==> config.mk <==
export PLATFORM = ihp-sg13g2
export DESIGN_NAME = mem_stage_flat
export DESIGN_NICKNAME = d
export VERILOG_FILES = /design/src/rtl/mem_stage_if.sv /design/src/rtl/mem_stage.sv /design/src/flat_wrapper.sv
export SDC_FILE = /design/constraint.sdc
export NUM_CORES = 1
export LEC_CHECK = 0
export BUFFER_PORTS_ARGS = -buffer_cell sg13g2_buf_2
export CAP_MARGIN = 30
export CORE_MARGIN = 25
export CORE_UTILIZATION = 45
export CTS_BUF_LIST = sg13g2_buf_8 sg13g2_buf_16
export DETAILED_ROUTE_END_ITERATION = 12
export HOLD_SLACK_MARGIN = 0.05
export PLACE_DENSITY_LB_ADDON = 0.15
export SYNTH_ARGS = -nofsm -noshare
export SYNTH_HDL_FRONTEND = slang
export SYNTH_SLANG_ARGS = --single-unit
==> constraint.sdc <==
create_clock -name Clk -period 1.14 [get_ports Clk]
set_clock_uncertainty 0.05 [all_clocks]
set_input_delay 0.057 -clock Clk [delete_from_list [all_inputs] [get_ports Clk]]
set_output_delay 0.057 -clock Clk [all_outputs]
set_load 0.02 [all_outputs]
==> src/rtl/mem_stage_if.sv <==
// ============================================================================
// Module      : mem_stage_if
// Description : Data-memory request/response bundle between the MEM pipeline
//               stage (master) and the data memory (slave).
// Revision    : 1.0 - initial release
// ============================================================================
`default_nettype none

interface mem_stage_if;
  logic        Dm_Req;
  logic        Dm_We;
  logic [31:0] Dm_Addr;
  logic [31:0] Dm_Wdata;
  logic [31:0] Dm_Rdata;
  logic        Dm_Ack;

  // Pipeline side issues requests and consumes the response.
  modport master (
    output Dm_Req, Dm_We, Dm_Addr, Dm_Wdata,
    input  Dm_Rdata, Dm_Ack
  );

  // Memory side accepts requests and returns data with a one-cycle Ack.
  modport slave (
    input  Dm_Req, Dm_We, Dm_Addr, Dm_Wdata,
    output Dm_Rdata, Dm_Ack
  );
endinterface

`default_nettype wire

==> src/rtl/mem_stage.sv <==
// ============================================================================
// Module      : mem_stage
// Description : MEM pipeline stage. Issues word-aligned loads/stores to a
//               variable-latency data memory, stalls the front of the pipe
//               while the access is outstanding, aborts on misalignment or
//               after TIMEOUT wait cycles, and registers results into MEM/WB.
//               All state updates on the falling clock edge.
// Revision    : 1.0 - initial release
// ============================================================================
`default_nettype none

module mem_stage #(
  parameter int TIMEOUT = 15
) (
  input  logic        Clk,
  input  logic        Clr,
  input  logic [31:0] MEM_ALUout,
  input  logic [31:0] MEM_busB,
  input  logic [4:0]  MEM_Rw,
  input  logic        MEM_Zero,
  input  logic        MEM_Overflow,
  input  logic        MEM_RegWr,
  input  logic        MEM_MemtoReg,
  input  logic        MEM_MemWr,
  input  logic        MEM_Branch,
  input  logic        MEM_Jump,
  mem_stage_if.master dm,
  output logic        MEM_PCSrc,
  output logic        Stall,
  output logic        WB_RegWr,
  output logic        WB_MemtoReg,
  output logic [4:0]  WB_Rw,
  output logic [31:0] WB_ALUout,
  output logic [31:0] WB_Dout,
  output logic        MemErr
);

  // Counter must reach TIMEOUT-1; never narrower than 4 bits.
  localparam int CNT_BITS = $clog2(TIMEOUT + 1);
  localparam int CNT_W    = (CNT_BITS > 4) ? CNT_BITS : 4;
  localparam logic [CNT_W-1:0] CNT_LAST = CNT_W'(TIMEOUT - 1);

  typedef enum logic [0:0] {
    S_IDLE = 1'b0,
    S_WAIT = 1'b1
  } state_t;

  state_t           state;
  logic [CNT_W-1:0] cnt;
  logic             mem_op;
  logic             aligned;
  logic             timed_out;

  assign mem_op    = MEM_MemtoReg | MEM_MemWr;
  assign aligned   = (MEM_ALUout[1:0] == 2'b00);
  assign timed_out = (cnt == CNT_LAST);

  // Control transfer resolves here regardless of any memory access in flight.
  assign MEM_PCSrc = (MEM_Branch & MEM_Zero) | MEM_Jump;

  // Stall holds the upstream stages until the access completes or aborts;
  // it drops in the final cycle so the pipe advances on the same edge.
  always_comb begin
    Stall = 1'b0;
    case (state)
      S_IDLE:  Stall = mem_op & aligned;
      S_WAIT:  Stall = ~(dm.Dm_Ack | timed_out);
      default: Stall = 1'b0;
    endcase
  end

  // Access FSM, memory request registers and MEM/WB pipeline register.
  always_ff @(negedge Clk) begin
    if (Clr) begin
      state       <= S_IDLE;
      cnt         <= '0;
      dm.Dm_Req   <= 1'b0;
      dm.Dm_We    <= 1'b0;
      dm.Dm_Addr  <= '0;
      dm.Dm_Wdata <= '0;
      WB_RegWr    <= 1'b0;
      WB_MemtoReg <= 1'b0;
      WB_Rw       <= '0;
      WB_ALUout   <= '0;
      WB_Dout     <= '0;
      MemErr      <= 1'b0;
    end else begin
      MemErr <= 1'b0;
      case (state)
        S_IDLE: begin
          if (!mem_op) begin
            // Plain ALU op: pass through, suppressing writeback on overflow.
            WB_RegWr    <= MEM_RegWr & ~MEM_Overflow;
            WB_MemtoReg <= MEM_MemtoReg;
            WB_Rw       <= MEM_Rw;
            WB_ALUout   <= MEM_ALUout;
          end else if (aligned) begin
            dm.Dm_Req   <= 1'b1;
            dm.Dm_We    <= MEM_MemWr;
            dm.Dm_Addr  <= MEM_ALUout;
            dm.Dm_Wdata <= MEM_busB;
            cnt         <= '0;
            state       <= S_WAIT;
            WB_RegWr    <= 1'b0;
            WB_MemtoReg <= 1'b0;
          end else begin
            // Misaligned: drop the instruction and flag it.
            MemErr      <= 1'b1;
            WB_RegWr    <= 1'b0;
            WB_MemtoReg <= 1'b0;
          end
        end
        S_WAIT: begin
          if (dm.Dm_Ack) begin
            // Ack takes priority over a coincident timeout.
            dm.Dm_Req   <= 1'b0;
            cnt         <= '0;
            state       <= S_IDLE;
            WB_Dout     <= dm.Dm_Rdata;
            WB_RegWr    <= MEM_RegWr;
            WB_MemtoReg <= MEM_MemtoReg;
            WB_Rw       <= MEM_Rw;
            WB_ALUout   <= MEM_ALUout;
          end else if (timed_out) begin
            dm.Dm_Req   <= 1'b0;
            cnt         <= '0;
            state       <= S_IDLE;
            MemErr      <= 1'b1;
            WB_RegWr    <= 1'b0;
            WB_MemtoReg <= 1'b0;
          end else begin
            cnt         <= cnt + CNT_W'(1);
            WB_RegWr    <= 1'b0;
            WB_MemtoReg <= 1'b0;
          end
        end
        default: state <= S_IDLE;
      endcase
    end
  end

endmodule

`default_nettype wire

==> src/flat_wrapper.sv <==
// flat-port wrapper written by rule: the top's interface ports become plain ports
module mem_stage_flat 
#(
  parameter int TIMEOUT = 15
)
  (Clk, Clr, MEM_ALUout, MEM_busB, MEM_Rw, MEM_Zero, MEM_Overflow, MEM_RegWr, MEM_MemtoReg, MEM_MemWr, MEM_Branch, MEM_Jump, MEM_PCSrc, Stall, WB_RegWr, WB_MemtoReg, WB_Rw, WB_ALUout, WB_Dout, MemErr, dm_Dm_Req, dm_Dm_We, dm_Dm_Addr, dm_Dm_Wdata, dm_Dm_Rdata, dm_Dm_Ack);
  mem_stage_if dm_i ();
  input  logic Clk;
  input  logic Clr;
  input  logic [31:0] MEM_ALUout;
  input  logic [31:0] MEM_busB;
  input  logic [4:0] MEM_Rw;
  input  logic MEM_Zero;
  input  logic MEM_Overflow;
  input  logic MEM_RegWr;
  input  logic MEM_MemtoReg;
  input  logic MEM_MemWr;
  input  logic MEM_Branch;
  input  logic MEM_Jump;
  output logic MEM_PCSrc;
  output logic Stall;
  output logic WB_RegWr;
  output logic WB_MemtoReg;
  output logic [4:0] WB_Rw;
  output logic [31:0] WB_ALUout;
  output logic [31:0] WB_Dout;
  output logic MemErr;
  output wire logic [$bits(dm_i.Dm_Req)-1:0] dm_Dm_Req;
  output wire logic [$bits(dm_i.Dm_We)-1:0] dm_Dm_We;
  output wire logic [$bits(dm_i.Dm_Addr)-1:0] dm_Dm_Addr;
  output wire logic [$bits(dm_i.Dm_Wdata)-1:0] dm_Dm_Wdata;
  input wire logic [$bits(dm_i.Dm_Rdata)-1:0] dm_Dm_Rdata;
  input wire logic [$bits(dm_i.Dm_Ack)-1:0] dm_Dm_Ack;
  assign dm_Dm_Req = dm_i.Dm_Req;
  assign dm_Dm_We = dm_i.Dm_We;
  assign dm_Dm_Addr = dm_i.Dm_Addr;
  assign dm_Dm_Wdata = dm_i.Dm_Wdata;
  assign dm_i.Dm_Rdata = dm_Dm_Rdata;
  assign dm_i.Dm_Ack = dm_Dm_Ack;
  mem_stage #(.TIMEOUT(TIMEOUT)) u_core (.Clk(Clk), .Clr(Clr), .MEM_ALUout(MEM_ALUout), .MEM_busB(MEM_busB), .MEM_Rw(MEM_Rw), .MEM_Zero(MEM_Zero), .MEM_Overflow(MEM_Overflow), .MEM_RegWr(MEM_RegWr), .MEM_MemtoReg(MEM_MemtoReg), .MEM_MemWr(MEM_MemWr), .MEM_Branch(MEM_Branch), .MEM_Jump(MEM_Jump), .dm(dm_i), .MEM_PCSrc(MEM_PCSrc), .Stall(Stall), .WB_RegWr(WB_RegWr), .WB_MemtoReg(WB_MemtoReg), .WB_Rw(WB_Rw), .WB_ALUout(WB_ALUout), .WB_Dout(WB_Dout), .MemErr(MemErr));
endmodule
======== Yosys cells after proc, flatten, opt, wreduce, memory -nomap -nowiden ========
Cells that the tools add are included.
storage, ports and cells
  register bits ........................... 143
  output and inout bits ................... 140
  logic and storage cells ................. 67
operators by class
  add/sub/neg operators ................... 1
  equal/unequal tests ..................... 6
  mux-type cells .......................... 33
  bitwise operators ....................... 9
  reduce and logical (&&, ||, !) cells .... 6
operators with widths
  kind                                                   count
  two-way mux 32 bit                                     2
  one-hot mux 32 bit (2 select lines)                    1
  two-way mux 1 bit                                      16
  two-way mux 4 bit                                      4
  one-hot mux 1 bit (2 select lines)                     6
  two-way mux 5 bit                                      2
  one-hot mux 5 bit (2 select lines)                     1
  one-hot mux 4 bit (2 select lines)                     1
  AND reduction 2 bit                                    3
  AND reduction 3 bit                                    2
  adder 4 x 1 -> 4 bit, second input constant            1
  == test 4 bit, second input constant                   1
  inequality test 2 x 1 -> 1 bit, second input constant  2
  inequality test 2 bit, second input constant           2
  AND 1 bit                                              3
  inequality test 3 bit, second input constant           1
  inverter 1 bit                                         3
  bitwise OR 1 bit                                       3
  logical NOT 2 bit                                      1

======== Longest topological paths before layout ========
  depth after elaboration ................. 4
  gate-level depth with buffers ........... 8
  mapped depth without buffers ............ 4

==> metrics.txt <==
1st-pass router iterations 6; DRT antenna net count 0; non-filler cells, final 1446; Post-DP Area 15700 sq um; Max Cap Violations 0; Crit path required time 1030 ps; Final nets 1544; Startpoint Class flip-flop; top-count cell post-synth nand2_1; Die Ht 208 um; Starting Density 0.460; post-DP HPWL 22900 um; yosys warns 1; filler cell count 548; max-fanout violation count 1; clock sinks 143; leading register cell type out of synthesis dfrbpq_1; Slew @ Worst Pin 217 ps; Metal3 WL 18900 um; Mapped Area 11200 sq um; num ports 251; Final setup viols 191; failing checks max-fanout violations, negative setup slack; final hold slack 239 ps; sequential-to-total area share from yosys stat 0.626; WS Path Type reg -> out; share of the synthesized area in the top cell type 0.626; pre-CTS setup slack -440 ps; CTS Buf Count 49; GPL Wtd Cong 0.593; Worst Path Arrival 1620 ps; H-Tree Depth 5; ANT cells 0; VDD IR max 19.2 mV; clock latency at the later pin of the worst-skew pair 410 ps; TritonCTS clock tree built; top post-synthesis cells by area dfrbpq_1 (63%), nand2_1 (13%), a21oi_1 (11%), nand2b_1 (5.4%), buf_1 (1.6%); core area 24300 sq um; Mapped Cells 637; final instance area 22200 sq um; fraction of layout cells with a size suffix above 1 0.431; antenna violations before repair 0; Metal4 wire len 5310 um; Design Power 16.9 mW; drt wl/cell 34.6 um; first-pass GRT wire length 58600 um; Clock Tree Buf Depth 3; # DRC 0; commonest cells in the netlist nand2_1 (207), dfrbpq_1 (143), a21oi_1 (140); clock-pin slew on the worst setup and hold paths 60 ps; Hold Buf Count CTS 0; port bufs 250; Placed Cells 1083; Setup WS post-layout -583 ps; final core utilization 0.911; GRT overflow 0; row count 41; DRT Metal2 WL 25800 um; Routed WL 50100 um; Final Slew Violations 0; critical path capture point type output port; Netlist cell types 26; unrepaired setup endpoints after global routing yes; Initial DRC Count 931; power per cell area 762 nW/um^2; Avg Vias per Cell 5.72; vias in the first global route 7416; largest net degree at the start of global routing 17; Leak 450 nW; Hold Fails Final Rpt 0; area of the die 43100 sq um; root buffer cell buf_8; synthesis-to-layout area growth 98.1%; setup_tns -31910 ps; Mean Syn Cell Area 17.6 sq um; Die Wd 208 um; n_taps 0; Critical Path Fanout Max 2; status finished, violations left; Slew HR 0.914; routed vias 8272; Tot GR Track Use 0.124; Yosys reg bits 143; area leader, netlist dfrbpq_1; hold crit path type reg -> reg
-- layer usage --
metal | global-route usage | share of wire | up-vias
Metal3 | 0.169 | 0.38 | 621
Metal1 | - | - | 3653
Metal4 | 0.00642 | 0.11 | 9
Metal5 | 0 | 0.00046 | -
Metal2 | 0.343 | 0.52 | 3989
-- critical path, stage by stage, from the launching register on --
cell and delay (ps):
dfrbpq_1 210, and2_1 120, a21o_1 140, nand2_2 70, buf_8 90
-- registers in the layout, indices dropped and copies added (netlist names) --
register,flops
u_core.MemErr,1
u_core.WB_ALUout,32
u_core.WB_Dout,32
u_core.WB_MemtoReg,1
u_core.WB_RegWr,1
u_core.WB_Rw,5
u_core.cnt,4
u_core.dm.Dm_Addr,32
u_core.dm.Dm_Req,1
u_core.dm.Dm_Wdata,32
u_core.dm.Dm_We,1
u_core.state,1
-- placed cells by master, fill, tap and decap left out, types with 2 or more instances in the layout --
cell	count
a21o_1	2
a21oi_1	103
a21oi_2	37
a22oi_1	2
and2_1	4
buf_1	189
buf_16	29
buf_2	119
buf_4	13
buf_8	207
dfrbpq_1	3
dfrbpq_2	140
inv_1	161
nand2_1	136
nand2_2	72
nand2b_1	63
nand2b_2	3
nor2_1	6
o21ai_1	3
tiehi	143
-- layout make-up --
| type | instances | area, sq um | area share |
|---|---|---|---|
| tie | 143 | 1040 | 0.0468 |
| timing repair buffer | 508 | 7330 | 0.331 |
| inverter | 3 | 16.3 | 0.000737 |
| multi-input combinational | 442 | 4150 | 0.187 |
| clock inverter | 158 | 860 | 0.0388 |
| clock buffer | 49 | 1500 | 0.0679 |
| sequential | 143 | 7260 | 0.328 |
-- kinds of logic (layout without fill, tap and decap cells) --
family,after synthesis,after routing,synth area share
xor gates and xnor gates,2,2,0.00260
buffers and inverters,51,718,0.0451
AOI/OAI and AO/OA,147,147,0.120
and+or+nand+nor,293,293,0.205
other,1,143,0.000649
DFF,143,143,0.626
-- power by group --
| group | internal (mW) | switching, mW |
|---|---|---|
| sequential | 7.09 | 0.122 |
| clock | 4.62 | 3.34 |
| combinational | 0.917 | 0.785 |
| total | 12.6 | 4.25 |
-- path summary, 6_finish.rpt --
path	start	endpoint	slack, ps	cells after the start
setup / recovery	u_core.cnt[3]	Stall	-580	4
setup reg to reg	u_core.state	u_core.dm.Dm_Wdata[6]	-40	7
hold reg to reg	u_core.dm.Dm_Addr[1]	u_core.dm.Dm_Addr[1]	240	1
hold / removal	u_core.dm.Dm_Addr[1]	u_core.dm.Dm_Addr[1]	240	1
-- repair_timing --
item                                    in CTS  in global routing
endpoints found under the setup margin     161                219
hold endpoints to repair                     0                  0
pin swaps                                    7                 31
gates resized for setup                    293                 93
setup buffers                               83                 74
Note: power is estimated with default switching activity, not from simulation.
